## config.mk

```make
export PLATFORM = asap7
export DESIGN_NAME = gcd_arbiter
export DESIGN_NICKNAME = d
export VERILOG_FILES = /design/src/rtl/gcd_arbiter.sv
export SDC_FILE = /design/constraint.sdc
export NUM_CORES = 1
export LEC_CHECK = 0
export BUFFER_PORTS_ARGS = -buffer_cell BUFx3_ASAP7_75t_R
export CORE_AREA = 1.2 1.2 34.1 34.3
export CORNER = TC
export DETAILED_ROUTE_END_ITERATION = 10
export DIE_AREA = 0 0 35.3 35.5
export SLEW_MARGIN = 25
export SYNTH_ARGS = -nofsm -noshare
export SYNTH_HDL_FRONTEND = slang
export SYNTH_SLANG_ARGS = --single-unit
```

## constraint.sdc

```tcl
# times in ps, capacitances in fF
create_clock -name clock -period 700 [get_ports clock]
set_input_delay 105 -clock clock [delete_from_list [all_inputs] [get_ports clock]]
set_output_delay 105 -clock clock [all_outputs]
set_load 1 [all_outputs]
```

## src/rtl/gcd_arbiter.sv

```systemverilog
// gcd_arbiter: round-robin front end that shares one DecoupledGcd engine
// between NUM_REQ requesters. Each accepted request's requester index is
// queued in a tag FIFO, so results, which come back in acceptance order,
// can be steered to the requester that issued them.
// Optional feature macro: GCD_ARB_STATS_EN adds saturating 16-bit
// per-requester acceptance counters on grant_count. Without it,
// grant_count is tied to zero.
module gcd_arbiter #(
    parameter int NUM_REQ   = 4,
    parameter int WIDTH     = 60,
    parameter int TAG_DEPTH = 4
) (
    input  logic                     clock,
    input  logic                     reset_n,
    input  logic [NUM_REQ-1:0]       req_valid,
    output logic [NUM_REQ-1:0]       req_ready,
    input  logic [NUM_REQ*WIDTH-1:0] req_bits_value1,
    input  logic [NUM_REQ*WIDTH-1:0] req_bits_value2,
    output logic [NUM_REQ-1:0]       resp_valid,
    input  logic [NUM_REQ-1:0]       resp_ready,
    output logic [WIDTH-1:0]         resp_bits_value1,
    output logic [WIDTH-1:0]         resp_bits_value2,
    output logic [WIDTH-1:0]         resp_bits_gcd,
    output logic                     gcd_input_valid,
    input  logic                     gcd_input_ready,
    output logic [WIDTH-1:0]         gcd_input_bits_value1,
    output logic [WIDTH-1:0]         gcd_input_bits_value2,
    input  logic                     gcd_output_valid,
    output logic                     gcd_output_ready,
    input  logic [WIDTH-1:0]         gcd_output_bits_value1,
    input  logic [WIDTH-1:0]         gcd_output_bits_value2,
    input  logic [WIDTH-1:0]         gcd_output_bits_gcd,
    output logic                     err_orphan,
    output logic [NUM_REQ*16-1:0]    grant_count
);

    localparam int IDX_W = $clog2(NUM_REQ);
    localparam int PTR_W = $clog2(TAG_DEPTH);
    localparam int CNT_W = PTR_W + 1;

    typedef enum logic {
        IDLE  = 1'b0,
        OFFER = 1'b1
    } state_e;

    state_e           state_q;
    logic [IDX_W-1:0] grant_q;
    logic [IDX_W-1:0] last_q;

    logic [IDX_W-1:0] tags_q [TAG_DEPTH];
    logic [PTR_W-1:0] rd_ptr_q, rd_ptr_d;
    logic [PTR_W-1:0] wr_ptr_q, wr_ptr_d;
    logic [CNT_W-1:0] count_q, count_d;
    logic             err_orphan_q;

    logic             fifo_empty;
    logic             fifo_full;
    logic [IDX_W-1:0] head;
    logic             push;
    logic             pop;
    logic             sel_found;
    logic [IDX_W-1:0] sel_idx;

    assign fifo_empty = (count_q == '0);
    assign fifo_full  = (count_q == CNT_W'(TAG_DEPTH));
    assign head       = tags_q[rd_ptr_q];
    assign push       = (state_q == OFFER) && gcd_input_ready;
    assign pop        = gcd_output_valid && gcd_output_ready;

    assign gcd_input_valid  = (state_q == OFFER);
    assign err_orphan       = err_orphan_q;
    assign resp_bits_value1 = gcd_output_bits_value1;
    assign resp_bits_value2 = gcd_output_bits_value2;
    assign resp_bits_gcd    = gcd_output_bits_gcd;

    // Round-robin pick: walk from last+NUM_REQ down to last+1 so the
    // nearest valid requester after `last` is the one that sticks.
    always_comb begin
        int               cand;
        logic [IDX_W-1:0] cand_idx;
        sel_found = 1'b0;
        sel_idx   = '0;
        cand      = 0;
        cand_idx  = '0;
        for (int k = NUM_REQ; k >= 1; k--) begin
            cand = int'(last_q) + k;
            if (cand >= NUM_REQ) begin
                cand = cand - NUM_REQ;
            end
            cand_idx = IDX_W'(cand);
            if (req_valid[cand_idx]) begin
                sel_found = 1'b1;
                sel_idx   = cand_idx;
            end
        end
    end

    // Offer mux and per-requester ready/valid steering (request by grant,
    // response by FIFO head).
    always_comb begin
        gcd_input_bits_value1 = '0;
        gcd_input_bits_value2 = '0;
        req_ready             = '0;
        resp_valid            = '0;
        gcd_output_ready      = 1'b0;
        for (int i = 0; i < NUM_REQ; i++) begin
            if (grant_q == IDX_W'(i)) begin
                gcd_input_bits_value1 = req_bits_value1[i*WIDTH +: WIDTH];
                gcd_input_bits_value2 = req_bits_value2[i*WIDTH +: WIDTH];
                req_ready[i]          = (state_q == OFFER) && gcd_input_ready;
            end
            if (head == IDX_W'(i)) begin
                resp_valid[i]    = gcd_output_valid && !fifo_empty;
                gcd_output_ready = resp_ready[i] && !fifo_empty;
            end
        end
    end

    // Arbiter FSM: IDLE picks a requester when there is tag space, OFFER
    // holds the grant until the engine takes it.
    always_ff @(posedge clock or negedge reset_n) begin
        if (!reset_n) begin
            state_q <= IDLE;
            grant_q <= '0;
            last_q  <= IDX_W'(NUM_REQ - 1);
        end else begin
            case (state_q)
                IDLE: begin
                    if (sel_found && !fifo_full) begin
                        grant_q <= sel_idx;
                        state_q <= OFFER;
                    end
                end
                OFFER: begin
                    if (gcd_input_ready) begin
                        last_q  <= grant_q;
                        state_q <= IDLE;
                    end
                end
                default: state_q <= IDLE;
            endcase
        end
    end

    // Tag FIFO pointer and occupancy next-state.
    always_comb begin
        rd_ptr_d = rd_ptr_q;
        wr_ptr_d = wr_ptr_q;
        count_d  = count_q;
        if (push) begin
            wr_ptr_d = wr_ptr_q + PTR_W'(1);
        end
        if (pop) begin
            rd_ptr_d = rd_ptr_q + PTR_W'(1);
        end
        case ({push, pop})
            2'b10:   count_d = count_q + CNT_W'(1);
            2'b01:   count_d = count_q - CNT_W'(1);
            default: count_d = count_q;
        endcase
    end

    // Tag FIFO control state; reset empties the FIFO.
    always_ff @(posedge clock or negedge reset_n) begin
        if (!reset_n) begin
            rd_ptr_q <= '0;
            wr_ptr_q <= '0;
            count_q  <= '0;
        end else begin
            rd_ptr_q <= rd_ptr_d;
            wr_ptr_q <= wr_ptr_d;
            count_q  <= count_d;
        end
    end

    // Tag storage; contents are only meaningful while counted as occupied.
    always_ff @(posedge clock) begin
        if (push) begin
            tags_q[wr_ptr_q] <= grant_q;
        end
    end

    // Sticky flag for an engine result arriving with no outstanding tag.
    always_ff @(posedge clock or negedge reset_n) begin
        if (!reset_n) begin
            err_orphan_q <= 1'b0;
        end else if (gcd_output_valid && fifo_empty) begin
            err_orphan_q <= 1'b1;
        end
    end

`ifdef GCD_ARB_STATS_EN
    logic [15:0] grant_cnt_q [NUM_REQ];

    // Saturating per-requester acceptance counters.
    always_ff @(posedge clock or negedge reset_n) begin
        if (!reset_n) begin
            for (int i = 0; i < NUM_REQ; i++) begin
                grant_cnt_q[i] <= 16'd0;
            end
        end else begin
            for (int i = 0; i < NUM_REQ; i++) begin
                if (req_valid[i] && req_ready[i] && (grant_cnt_q[i] != 16'hFFFF)) begin
                    grant_cnt_q[i] <= grant_cnt_q[i] + 16'd1;
                end
            end
        end
    end

    // Pack the counters onto the flat output bus.
    always_comb begin
        grant_count = '0;
        for (int i = 0; i < NUM_REQ; i++) begin
            grant_count[i*16 +: 16] = grant_cnt_q[i];
        end
    end
`else
    assign grant_count = '0;
`endif

endmodule

```

## asap7_excerpts/config.mk

```make
# From asap7/config.mk (excerpt)
# The design's config.mk overrides what is set with ?=.
export DONT_USE_CELLS          = *x1p*_ASAP7* *xp*_ASAP7*
export DONT_USE_CELLS          += SDF* ICG*
export IO_PLACER_H             ?= M4
export IO_PLACER_V             ?= M5
export PLACE_DENSITY ?= 0.60
export MIN_ROUTING_LAYER       ?= M2
export MIN_CLK_ROUTING_LAYER   ?= M4
export MAX_ROUTING_LAYER       ?= M7
```

## asap7_excerpts/tech.lef

```lef
# From asap7/lef/asap7_tech_1x_201209.lef (excerpt)
LAYER M2
  TYPE ROUTING ;
  DIRECTION HORIZONTAL ;
  WIDTH 0.018 ;
  PITCH 0.045 0.036 ;
END M2
LAYER M3
  TYPE ROUTING ;
  DIRECTION VERTICAL ;
  PITCH 0.036 ;
  WIDTH 0.018 ;
END M3
LAYER M4
  TYPE ROUTING ;
  DIRECTION HORIZONTAL ;
  PITCH 0.048 ;
  WIDTH 0.024 ;
END M4
LAYER M5
  TYPE ROUTING ;
  DIRECTION VERTICAL ;
  PITCH 0.048 ;
  WIDTH 0.024 ;
END M5
LAYER M6
  TYPE ROUTING ;
  DIRECTION HORIZONTAL ;
  PITCH 0.064 ;
  WIDTH 0.032 ;
END M6
LAYER M7
  TYPE ROUTING ;
  DIRECTION VERTICAL ;
  PITCH 0.064 ;
  WIDTH 0.032 ;
  TYPE ROUTING ;
  DIRECTION VERTICAL ;
END M7
# From asap7/lef/asap7sc7p5t_28_R_1x_220121a.lef (excerpt)
SITE asap7sc7p5t
  CLASS CORE ;
  SIZE 0.054 BY 0.270 ;
END asap7sc7p5t
```

## asap7_excerpts/setRC.tcl

```tcl
# From asap7/setRC.tcl (excerpt)
# Resistance in kohm and capacitance in fF, per um of wire. Final timing uses extracted values instead.
set_layer_rc -layer M2 -resistance 4.62311E-02 -capacitance 1.84542E-01
set_layer_rc -layer M3 -resistance 3.63251E-02 -capacitance 1.53955E-01
set_layer_rc -layer M4 -resistance 2.03083E-02 -capacitance 1.89434E-01
set_layer_rc -layer M5 -resistance 1.93005E-02 -capacitance 1.71593E-01
set_layer_rc -layer M6 -resistance 1.18619E-02 -capacitance 1.76146E-01
set_layer_rc -layer M7 -resistance 1.25311E-02 -capacitance 1.47030E-01
set_wire_rc -signal -resistance 3.23151E-02 -capacitance 1.73323E-01
set_wire_rc -clock -resistance 5.13971E-02 -capacitance 1.44549E-01
```

## asap7_excerpts/cells.lib

```liberty
/* Parts of the Liberty data used for synthesis and timing (excerpt, values as in the source).
   Cells: for some kinds of gate, the type with the most instances after synthesis of run 1. It also
   covers part of the worst setup path after synthesis of run 1. Some of that path's arcs have their
   delay table, with only the index points near the path's slews and loads. Further tables are
   examples, with their first few index points only. All files have the units and conditions of the
   first. Other cells, attributes and tables are omitted. */
/* asap7/lib/NLDM/asap7sc7p5t_AO_RVT_TT_nldm_211120.lib.gz */
library (asap7sc7p5t_AO_RVT_TT_nldm_211120) {
  delay_model : table_lookup;
  capacitive_load_unit (1,ff);
  leakage_power_unit : "1pW";
  time_unit : "1ps";
  voltage_unit : "1V";
  nom_temperature : 25;
  nom_voltage : 0.7;
  operating_conditions (PVT_0P7V_25C) {
    process : 1;
    temperature : 25;
    voltage : 0.7;
  }
  lu_table_template (delay_template_7x7_x1) {
    variable_1 : input_net_transition;
    variable_2 : total_output_net_capacitance;
  }
  power_lut_template (power_template_7x7_x1) {
    variable_1 : input_transition_time;
    variable_2 : total_output_net_capacitance;
  }
  cell (AO21x1_ASAP7_75t_R) {
    area : 0.08748;
    leakage_power () {
      value : 121.333;
    }
    pin (Y) {
      direction : output;
      function : "(A1 * A2) + (B)";
      timing () {
        related_pin : "A1";
        timing_sense : positive_unate;
        timing_type : combinational;
        cell_fall (delay_template_7x7_x1) {
          index_1 ("5, 10, 20");
          index_2 ("0.72, 1.44");
          values ( \
            "19.7031, 22.7409", \
            "21.1685, 24.2102", \
            "24.4273, 27.4572" \
          );
        }
      }
      internal_power () {
        related_pin : "B";
        when : "(!A1 * !A2)";
        rise_power (power_template_7x7_x1) {
          index_1 ("5, 10, 20");
          index_2 ("0.72, 1.44");
          values ( \
            "0.101072, 0.105126", \
            "0.096912, 0.100737", \
            "0.092836, 0.0960597" \
          );
        }
      }
    }
    pin (A1) {
      direction : input;
      capacitance : 0.556025;
      rise_capacitance : 0.556025;
      fall_capacitance : 0.547479;
    }
    pin (A2) {
      direction : input;
      capacitance : 0.57002;
      rise_capacitance : 0.57002;
      fall_capacitance : 0.56961;
    }
    pin (B) {
      direction : input;
      capacitance : 0.570737;
      rise_capacitance : 0.56451;
      fall_capacitance : 0.570737;
    }
  }
}
/* asap7/lib/NLDM/asap7sc7p5t_INVBUF_RVT_TT_nldm_220122.lib.gz */
library (asap7sc7p5t_INVBUF_RVT_TT_nldm_211120) {
  lu_table_template (delay_template_7x7_x1) {
    variable_1 : input_net_transition;
    variable_2 : total_output_net_capacitance;
  }
  power_lut_template (power_template_7x7_x1) {
    variable_1 : input_transition_time;
    variable_2 : total_output_net_capacitance;
  }
  cell (BUFx2_ASAP7_75t_R) {
    area : 0.0729;
    leakage_power () {
      value : 136.426;
    }
    pin (Y) {
      direction : output;
      function : "A";
      internal_power () {
        related_pin : "A";
        rise_power (power_template_7x7_x1) {
          index_1 ("5, 10, 20");
          index_2 ("1.44, 2.88");
          values ( \
            "0.173793, 0.182104", \
            "0.170148, 0.177769", \
            "0.162561, 0.167426" \
          );
        }
      }
    }
    pin (A) {
      direction : input;
      capacitance : 0.534279;
      rise_capacitance : 0.534279;
      fall_capacitance : 0.53423;
    }
  }
  cell (INVx1_ASAP7_75t_R) {
    area : 0.04374;
    pin (Y) {
      direction : output;
      function : "!A";
      timing () {
        related_pin : "A";
        timing_sense : negative_unate;
        timing_type : combinational;
        cell_rise (delay_template_7x7_x1) {
          index_1 ("5, 10");
          index_2 ("0.72, 1.44, 2.88");
          values ( \
            "6.90715, 9.84125, 15.5755", \
            "8.69936, 11.6159, 17.3129" \
          );
        }
      }
    }
    pin (A) {
      direction : input;
      capacitance : 0.619928;
      rise_capacitance : 0.619928;
      fall_capacitance : 0.619647;
    }
  }
}
/* asap7/lib/NLDM/asap7sc7p5t_SIMPLE_RVT_TT_nldm_211120.lib.gz */
library (asap7sc7p5t_SIMPLE_RVT_TT_nldm_211120) {
  lu_table_template (delay_template_7x7_x1) {
    variable_1 : input_net_transition;
    variable_2 : total_output_net_capacitance;
  }
  cell (AND2x2_ASAP7_75t_R) {
    area : 0.08748;
    leakage_power () {
      value : 149.786;
    }
    pin (Y) {
      direction : output;
      function : "(A * B)";
    }
    pin (A) {
      direction : input;
      capacitance : 0.483326;
      rise_capacitance : 0.483326;
      fall_capacitance : 0.470103;
    }
    pin (B) {
      direction : input;
      capacitance : 0.526322;
      rise_capacitance : 0.526025;
      fall_capacitance : 0.526322;
    }
  }
  cell (NOR2x1_ASAP7_75t_R) {
    area : 0.08748;
    pin (Y) {
      direction : output;
      function : "(!A * !B)";
      timing () {
        related_pin : "A";
        timing_sense : negative_unate;
        timing_type : combinational;
        cell_rise (delay_template_7x7_x1) {
          index_1 ("10, 20");
          index_2 ("1.44, 2.88");
          values ( \
            "13.9278, 19.6124", \
            "16.6966, 22.4117" \
          );
        }
      }
    }
    pin (A) {
      direction : input;
      capacitance : 1.00136;
      rise_capacitance : 0.963743;
      fall_capacitance : 1.00136;
    }
    pin (B) {
      direction : input;
      capacitance : 1.01718;
      rise_capacitance : 1.01718;
      fall_capacitance : 1.01471;
    }
  }
  cell (OR3x1_ASAP7_75t_R) {
    area : 0.08748;
    pin (Y) {
      direction : output;
      function : "(A) + (B) + (C)";
      timing () {
        related_pin : "C";
        timing_sense : positive_unate;
        timing_type : combinational;
        cell_fall (delay_template_7x7_x1) {
          index_1 ("20, 40, 80");
          index_2 ("0.72, 1.44");
          values ( \
            "31.1625, 34.7543", \
            "34.8504, 38.4776", \
            "40.131, 43.9123" \
          );
        }
      }
    }
    pin (A) {
      direction : input;
      capacitance : 0.591509;
      rise_capacitance : 0.591509;
      fall_capacitance : 0.589412;
    }
    pin (B) {
      direction : input;
      capacitance : 0.553062;
      rise_capacitance : 0.541743;
      fall_capacitance : 0.553062;
    }
    pin (C) {
      direction : input;
      capacitance : 0.553348;
      rise_capacitance : 0.540973;
      fall_capacitance : 0.553348;
    }
  }
}
```

The excerpt's cells in the synthesized netlist of run 1
Cells by type: BUFx2 (count 326, total area 23.765 um^2); AO21x1 (count 248, total area 21.695 um^2); AND2x2 (count 245, total area 21.433 um^2); INVx1 (count 20, total area 0.875 um^2); NOR2x1 (count 7, total area 0.612 um^2); OR3x1 (count 7, total area 0.612 um^2); other types (25) (count 336, total area 38.637 um^2); total (count 1189, total area 107.630 um^2).

Slew, load and delay along the worst setup path after synthesis of run 1
No wires, ideal clock.

Kind: reg2out. Launch clock arrival: 0.0 ps.

Arc by arc: DFFASRHQNx1 (pins CLK->QN, edges rise->rise, slew at the input 0.0 ps, load 4.32 fF, cell delay 70.3 ps, output arrival 70.3 ps); BUFx12f (pins A->Y, edges rise->rise, slew at the input 51.3 ps, load 8.90 fF, cell delay 28.4 ps, output arrival 98.7 ps); NAND2x2 (pins B->Y, edges rise->fall, slew at the input 13.2 ps, load 0.95 fF, cell delay 8.1 ps, output arrival 106.9 ps); OA211x2 (pins B->Y, edges fall->fall, slew at the input 10.3 ps, load 2.06 fF, cell delay 38.7 ps, output arrival 145.6 ps); NOR2x1 (pins A->Y, edges fall->rise, slew at the input 18.1 ps, load 2.41 fF, cell delay 20.0 ps, output arrival 165.6 ps); AOI21x1 (pins A2->Y, edges rise->fall, slew at the input 26.6 ps, load 3.46 fF, cell delay 20.8 ps, output arrival 186.3 ps); OR3x1 (pins C->Y, edges fall->fall, slew at the input 28.5 ps, load 0.55 fF, cell delay 31.9 ps, output arrival 218.2 ps); AO21x1 (pins A1->Y, edges fall->fall, slew at the input 11.0 ps, load 0.62 fF, cell delay 21.1 ps, output arrival 239.3 ps); INVx1 (pins A->Y, edges fall->rise, slew at the input 9.3 ps, load 1.00 fF, cell delay 9.6 ps, output arrival 248.9 ps).

Data arrival time: 248.9 ps. Data required time: 595.0 ps. Path slack: 346.1 ps.

==> impl_metrics.toml, run 1 <==
[setup_path]
cp_max_fo = 72
path_class = "flip-flop to output port"
worstPathArrival_ps = 395
end_kind = "output port"
cp.required_ps = 595
r2r_setup_slack_ps = 367
r2r_end = "rd_ptr_q[1]$_DFFE_PN0P_"
r2r-start = "rd_ptr_q[0]$_DFFE_PN0P_"
worstRegToRegCells = 6
cp-start-kind = "flip-flop"

[pwr]
power_density_nw_per_um2 = 9400
p_leak_nw = 144.6
vdd_drop_max_uv = 5375
power.total_mw = 1.446

[placement]
hpwlAfterDp_um = 6919
dp_cells = 1875
numPortBuffers = 622
place_congestion = 0.6073

[global_route]
grt_pass1_wl_um = 9672
grt_overflow = 0
grt_pass1_vias = 11110
track_usage = 0.06977
grt_max_degree = 140

[synth]
yosysUniqueCellTypes = 31
netlist_area_um2 = 107.6
avgSynthCellArea_um2 = 0.09052
synth_top_flop_cell = "DFFASRHQNx1"
ys_warn_count = 1
yosysMostFrequentCell = "BUFx2"
synth_sequential_area_ratio = 0.06746
synth_top_area_frac = 0.2208
ys_ff_latch = 21
synth_common_cells = "BUFx2 (326), AO21x1 (248), AND2x2 (245)"
synthArstFlopShare = 0.6190
yosysTopAreaCell = "BUFx2"
syn_inst = 1189
synthTopCellsByArea = "BUFx2 (22%), AO21x1 (20%), AND2x2 (20%)"

[routing]
wl_per_cell_um = 4.124
vias_per_cell = 6.186
drtIter0Drc = 149
via_count = 11640
drc = 0
wl_m4_um = 2146
wl_m2_um = 1928
wirelength_um = 7761
wl_m3_um = 2148
postRouteAntennaNets = 0
drt-pass1-iter-count = 4

[timing]
fin_crit_sh = 0.7147
fin_crit_ps = 500.3
setup_viol = 0
max_slew.worst_pin.slew_ps = 208.1
fin_setup_tns_ps = 0
skew_ps = 2.400
rsz0062_at_grt = "false"
slew_headroom = 0.3496
hold-worst-slack_ps = 53.69
fmax_mhz = 1999
hold_viol = 0
drv_slew = 0

[die]
fp.dieW_um = 35.30
die_h_um = 35.50
initial_utilization = 0.09952
rows = 122
io_pins = 1047
core-area_um2 = 1081
die_area_um2 = 1253

[layout]
instances_no_fill = 1882
layout-drive-gt1-share = 0.7392
area_delta_synth_final_pct = 42.96
insertedDiodeCount = 0
fin_nets = 2249
fillerInstances = 4511

[job]
maxCapViolations = 0

[clocking]
cts_sinks = 21
cts_root_buf = "BUFx8"
cts_resized = 0
hold_buffers = 0
cts.path.max_buffers = 2
cts_made_buffers = 3
post-cts-setup-buffer-count = 0
cts_tree = "built"
clock_latency_ps = 46
htree_levels = 1
path_clk_slew_ps = 17

[run_status]
outcome = "complete, no violations"

[min_path]
hold_class = "primary input to async pin"
[per-layer routing]
metal / up-vias / share of wire / track usage
M1: 4343 / - / -
M2: 5520 / 0.25 / 0.1018
M3: 1057 / 0.28 / 0.08568
M4: 584 / 0.28 / 0.09679
M5: 126 / 0.19 / 0.07398
M6: 12 / 0.011 / 0.007201
M7: - / 0.00013 / 0
[logic make-up (layout without fill, tap and decap cells)]
| family | after synthesis | in the layout | share of synthesized area |
|---|---|---|---|
| AOI/OAI and AO/OA | 402 | 402 | 0.3538 |
| buffers and inverters | 348 | 660 | 0.2319 |
| DFF | 21 | 21 | 0.06746 |
| other | 2 | 77 | 0.0008128 |
| xor gates and xnor gates | 8 | 8 | 0.01233 |
| and+or+nand+nor | 408 | 408 | 0.3336 |
[layout by cell type (no fill, tap or decap), types with 2 or more instances in the layout]
master	n
DFFHQNx1	8
BUFx10	2
DFFASRHQNx1	13
OA21x2	137
AND3x1	5
BUFx24	3
TIEHIx1	13
OA211x2	4
NOR2x1	7
BUFx8	3
BUFx3	625
AO21x1	248
OR3x1	7
XNOR2x2	5
XNOR2x1	2
AOI22x1	3
AND2x2	245
TIELOx1	64
AOI21x1	3
OR2x2	125
OA221x2	2
NAND2x2	3
INVx4	2
NAND2x1	14
INVx1	18
BUFx6f	5
[cell type report]
type / count / area, um2 / area share
inverter: 21 / 1.021 / 0.006633
tie: 77 / 3.368 / 0.02189
sequential: 21 / 7.261 / 0.04719
tap: 306 / 8.923 / 0.05799
multi-input combinational: 818 / 75.32 / 0.4895
clock buffer: 4 / 0.9623 / 0.006254
timing repair buffer: 635 / 57.01 / 0.3705
[worst max-delay path by stage]
stage                                        from                        end  slack, ps  depth (start not counted)
final                      grant_q[0]$_DFFE_PN0P_  gcd_input_bits_value1[59]        200                          7
after global routing       grant_q[0]$_DFFE_PN0P_   gcd_input_bits_value2[5]        181                          7
after CTS                  grant_q[1]$_DFFE_PN0P_   gcd_input_bits_value2[4]        205                          5
after detailed placement   grant_q[1]$_DFFE_PN0P_   gcd_input_bits_value2[4]        256                          5
after global placement     grant_q[1]$_DFFE_PN0P_   gcd_input_bits_value2[4]        257                          5
after floorplan           rd_ptr_q[0]$_DFFE_PN0P_           gcd_output_ready        346                          8
[sequential cells by signal (all words and copies together), names as in the netlist]
register	flops
gcd_input_valid	1
last_q	2
grant_q	2
rd_ptr_q	2
wr_ptr_q	2
tags_q	8
count_q	3
err_orphan	1
[worst max-delay path, stage by stage, from the launching register on]
cell and delay, ps:
DFFASRHQNx1 80, BUFx10 42, BUFx24 37, AND2x2 55, AO21x1 23, OR2x2 22
OA21x2 18, BUFx3 18
[report_power, final]
part	internal, mW	total (mW)	leakage, nW	switching [mW]
clock	0.0289	0.0413	1.43	0.0124
combinational	0.778	1.32	139	0.538
sequential	0.0664	0.0888	4.22	0.0224
[through the flow]
stage	area (um2)	setup slack, ps	util
4_1_cts	152.7	205.5	0.1412
5_1_grt	153.9	181.3	0.1423
3_3_place_gp	151.7	257.1	0.1403
3_5_place_dp	151.7	256.3	0.1403
6_report	153.9	199.7	0.1423
2_1_floorplan	110.9	346.1	-
Power figures use the tool's default switching activity.
==> inputs of run 2 (changes only) <==
Settings changed: ABC_AREA set to 1, CORE_AREA 1.2 1.2 34.1 34.3 to 1.2 1.2 34.5 34.7, DIE_AREA 0 0 35.3 35.5 to 0 0 35.7 35.9.
Clock period 700 ps to 430 ps, I/O delays scaled along.
==> run 2 against run 1 <==
Clock power rose by 29%. First-iteration DRC count up 32%. Cell count fell by 17%. Register-to-register slack worse by 280 ps. Synthesized cell count is 31% lower. Via count decreased by 7.9%. Flip-flop and latch count did not move. Setup slack got worse by 200 ps. Die area up 2.3%. Utilization fell by 2.0 points. Synthesized area down 19%. Critical endpoint is now gcd_input_bits_value1[9]. Largest cell class is now non-clock buffers. Highest routed layer unchanged.
==> impl_metrics.toml, run 2 <==
[placement]
place_congestion = 0.6881
hpwlAfterDp_um = 7271
numPortBuffers = 622
placed_area_um2 = 133.7
pre_cts_slack_ps = 61.80

[synth]
synth_sequential_area_ratio = 0.08371
ys_warn_count = 1
yosysUniqueCellTypes = 32
yosysTopAreaCell = "BUFx2"
synth_common_cells = "BUFx2 (309), AO22x1 (120), AO21x1 (117)"
ys_ff_latch = 21
synth_top_area_frac = 0.2597
yosysMostFrequentCell = "BUFx2"
syn_inst = 824
synth_top_flop_cell = "DFFASRHQNx1"
avgSynthCellArea_um2 = 0.1053
netlist_area_um2 = 86.74
synthTopCellsByArea = "BUFx2 (26%), AO22x1 (18%), OA22x2 (17%)"
synthArstFlopShare = 0.6190

[timing]
setup_viol = 0
drv_slew = 0
timing.final.ws_setup_ps = 3.189
fmax_mhz = 2343
fin_crit_ps = 426.8
slew_headroom = 0.4471
max_slew.worst_pin.slew_ps = 176.9
fin_crit_sh = 0.9926
skew_ps = 1.698
hold_viol = 0

[setup_path]
crit_chain = "INVx2, NOR2x1, BUFx6f, AO22x1, OA22x2, BUFx3"
critPathMaxStageDelay_ps = 82
cp_max_fo = 46
r2r_setup_slack_ps = 87
cpMaxStageDelayCell = "DFFASRHQNx1"
cp.required_ps = 366
end_kind = "output port"
cp-start-kind = "flip-flop"
critPathTopFamily = "compound AO/OA/AOI/OAI gates"
worstPathArrival_ps = 362
cp_num_buf_inv = 3
path_class = "flip-flop to output port"

[routing]
drt-pass1-iter-count = 4
wl_m4_um = 1822
wl_m3_um = 2339
vias_per_cell = 6.892
postRouteAntennaNets = 0
drc = 0
wl_m2_um = 2154
wl_per_cell_um = 5.136
via_count = 10720
drtIter0Drc = 196
wirelength_um = 7986

[run_status]
outcome = "complete, no violations"

[pwr]
vdd_drop_max_uv = 4843
p_leak_nw = 113.6
power_density_nw_per_um2 = 14650

[clocking]
path_clk_slew_ps = 16
hold_buffers = 0
cts_root_buf = "BUFx8"
cts_tree = "built"
htree_levels = 1
cts_made_buffers = 3
cts.path.max_buffers = 2
cts_sinks = 21
clock_latency_ps = 46

[global_route]
track_usage = 0.06966
grt_max_degree = 89
grt_pass1_vias = 10050
grt_overflow = 0
grt_pass1_wl_um = 9644

[die]
initial_utilization = 0.07864
fp.dieW_um = 35.70
rows = 123
io_pins = 1047
die_area_um2 = 1282
die_h_um = 35.90
core-area_um2 = 1103

[layout]
largest_reg_flops = 8
fin_nets = 1920
final_area_um2 = 135.1
area_delta_synth_final_pct = 55.71
post-route-util = 0.1225
multi_input_area_um2 = 55.35
layout-drive-gt1-share = 0.6391
reg_top3 = "tags_q x8, count_q x3"
seq_area_um2 = 7.261
final_common_cell = "BUFx3"
fillerInstances = 4375
insertedDiodeCount = 0
max_flop_register = "tags_q"
final_cell_mix = "BUFx3 (642), AO22x1 (117), AO21x1 (117), OA22x2 (101), TIELOx1 (64)"

[min_path]
hold_class = "primary input to async pin"

[job]
maxCapViolations = 0
-- run 2: cell types whose count changed after synthesis, moves of 21 or more --
cell,previous run,this run
AO21x1,248,117
OR2x2,125,0
NOR2x1,7,28
OA22x2,0,101
AND2x2,245,9
OA21x2,137,3
AO22x1,1,120
-- run 2: kinds of logic after synthesis --
group,synth area share
buffers and inverters,0.2784
XOR/XNOR,0.01126
AO/OA/AOI/OAI,0.5387
AND/OR/NAND/NOR,0.08691
other,0.001009
flip-flops,0.08371
-- run 2: stage by stage --
step | cells | power [mW] | hold WS [ps] | TNS, ps
final | 1555 | 1.978 | 15.22 | 0
after global routing | 1555 | 2.067 | 13.80 | -0.2432
after CTS | 1551 | 1.978 | 13.80 | 0
after detailed placement | 1547 | 1.918 | 64.60 | 0
after global placement | 1547 | 1.919 | 63.84 | 0
after floorplan | 899 | 1.256 | 37.83 | 0
-- run 2: layer usage --
layer | global-route usage | up-vias | share of wire
M2 | 0.1093 | 5246 | 0.27
M1 | - | 3562 | -
M7 | 0.002006 | - | 0.0034
M6 | 0.008680 | 16 | 0.013
M4 | 0.07799 | 652 | 0.23
M3 | 0.09025 | 1157 | 0.29
M5 | 0.07550 | 84 | 0.19
-- run 2: final cells by class --
type	count	area share
Inverter	28	0.01036
Sequential cell	21	0.05376
Tap cell	308	0.06650
Clock buffer	4	0.005398
Tie cell	77	0.02494
Multi-Input combinational cell	463	0.4098
Timing Repair Buffer	654	0.4292
-- run 2: worst paths after layout --
check,to,cells after the start,from
setup / recovery,gcd_input_bits_value1[9],6,grant_q[1]$_DFFE_PN0P_
hold / removal,grant_q[1]$_DFFE_PN0P_,1,reset_n
setup reg to reg,count_q[0]$_DFFE_PN0P_,8,rd_ptr_q[1]$_DFFE_PN0P_
hold reg to reg,count_q[1]$_DFFE_PN0P_,1,count_q[1]$_DFFE_PN0P_
max in group asynchronous,last_q[0]$_DFFE_PN1P_,1,reset_n
min in group clock,err_orphan$_DFFE_PN0P_,2,gcd_output_valid
-- run 2: what timing repair did --
item | in CTS | in global routing
setup endpoints to repair | 0 | 45
setup buffers | 0 | 4
gates resized for setup | 0 | 12
hold endpoints to repair | 0 | 0
-- run 2: report_power, final --
| part | internal, mW | switching (mW) | total, mW |
|---|---|---|---|
| Clock | 0.0335 | 0.0197 | 0.0532 |
| Sequential | 0.105 | 0.0437 | 0.148 |
| Combinational | 0.983 | 0.793 | 1.78 |
| Total | 1.12 | 0.857 | 1.98 |
==> inputs of run 3 (changes only) <==
Settings changed: PLACE_DENSITY set to 0.34.
==> run 3 against run 2 <==
Design area fell by 0.49%. Critical path depth did not move. Power fell by 0.61%. Sequential share of layout area barely moved. Largest power group unchanged.
==> impl_metrics.toml, run 3 (same netlist as run 2, synthesis figures left out) <==
[layout]
area_delta_synth_final_pct = 54.95
layout-drive-gt1-share = 0.6397
reg_top3 = "tags_q x8, count_q x3"
final_cell_mix = "BUFx3 (631), AO21x1 (117), AO22x1 (113), OA22x2 (101), TIELOx1 (64)"
fin_nets = 1911
instances_no_fill = 1546
post-route-util = 0.1219
max_flop_register = "tags_q"
insertedDiodeCount = 0
final_common_cell = "BUFx3"
largest_reg_flops = 8

[timing]
rsz0062_at_grt = "true"
max_slew.worst_pin.slew_ps = 200.2
setup_viol = 0
fin_crit_ps = 425.5
fin_setup_tns_ps = 0
slew_headroom = 0.3744
fin_crit_sh = 0.9896
fmax_mhz = 2350
skew_ps = 2.335
hold_viol = 0
drv_slew = 0

[job]
maxCapViolations = 0

[setup_path]
r2r-start = "rd_ptr_q[1]$_DFFE_PN0P_"
r2r_setup_slack_ps = 86
cp-start-kind = "flip-flop"
worstPathArrival_ps = 361
end_kind = "output port"
path_class = "flip-flop to output port"
cp.required_ps = 366
cp_max_fo = 57
worstRegToRegCells = 8
critPathLaunch = "grant_q[1]$_DFFE_PN0P_"

[die]
die_area_um2 = 1282
initial_utilization = 0.07864
core-area_um2 = 1103
rows = 123
die_h_um = 35.90
fp.dieW_um = 35.70
io_pins = 1047

[clocking]
cts_root_buf = "BUFx8"
cts_tree = "built"
path_clk_slew_ps = 17
htree_levels = 1
hold_buffers = 0
cts_sinks = 21
cts_made_buffers = 3
cts.path.max_buffers = 2
clock_latency_ps = 45

[pwr]
p_leak_nw = 112.5
power.total_mw = 1.966
vdd_drop_max_uv = 3523
power_density_nw_per_um2 = 14630

[global_route]
track_usage = 0.06044
grt_pass1_vias = 10180
grt_max_degree = 58
grt_pass1_wl_um = 8723
grt_overflow = 0

[routing]
wl_m4_um = 1147
drtIter0Drc = 183
vias_per_cell = 6.829
drt-pass1-iter-count = 5
drc = 0
wirelength_um = 6971
postRouteAntennaNets = 0
via_count = 10560
wl_m3_um = 2276
wl_m2_um = 2190
wl_per_cell_um = 4.509

[placement]
hpwlAfterDp_um = 6117
numPortBuffers = 622
place_congestion = 0.6191
dp_cells = 1539

[min_path]
hold_class = "primary input to async pin"

[run_status]
outcome = "complete, no violations"
## run 3: cell count changes in the layout (fill, tap and decap cells not counted)
cell,before,now
BUFx4,0,1
BUFx6f,11,12
AO22x2,3,7
AO22x1,117,113
BUFx3,642,631
## run 3: repair_timing
action,in CTS,in global routing
setup buffers,0,3
endpoints found under the setup margin,0,26
resized for setup,0,9
## run 3: worst max-delay path, cell delays in order, from the launching register on
cell and delay [ps]:
DFFASRHQNx1 82, INVx2 19, NOR2x1 17, BUFx6f 28, AO22x1 64, OA22x2 26
BUFx3 18
## run 3: final timing paths
path,end
min reg2reg,count_q[1]$_DFFE_PN0P_
max in group asynchronous,last_q[1]$_DFFE_PN1P_
max reg2reg,count_q[0]$_DFFE_PN0P_
min in group clock,err_orphan$_DFFE_PN0P_
max,gcd_input_bits_value1[59]
min,err_orphan$_DFFE_PN0P_
## run 3: power breakdown
group          internal (mW)  switching (mW)
clock network         0.0335          0.0195
registers              0.105          0.0439
logic                  0.973           0.792
## run 3: layout make-up
cell class                 instances  area (um2)
sequential                        21       7.261
fill                            4464       968.5
multi-input combinational        463       55.40
inverter                          28       1.400
clock buffer                       4      0.7290
timing repair buffer             645       57.26
tie                               77       3.368
tap                              308       8.981
## run 3: metrics by stage
step	hold WS [ps]	setup WS, ps	area, um2
floorplan	37.83	116.7	90.02
global placement	64.91	62.42	133.2
detailed placement	64.93	63.54	133.2
CTS	16.30	13.24	134.0
global route	15.99	-5.413	134.4
finish	16.18	4.458	134.4
## run 3: metal layers
metal	up-vias	GRT usage
M5	136	0.05689
M4	667	0.04589
M7	-	0
M1	3543	-
M3	1033	0.08898
M2	5170	0.1081
M6	8	0.01206
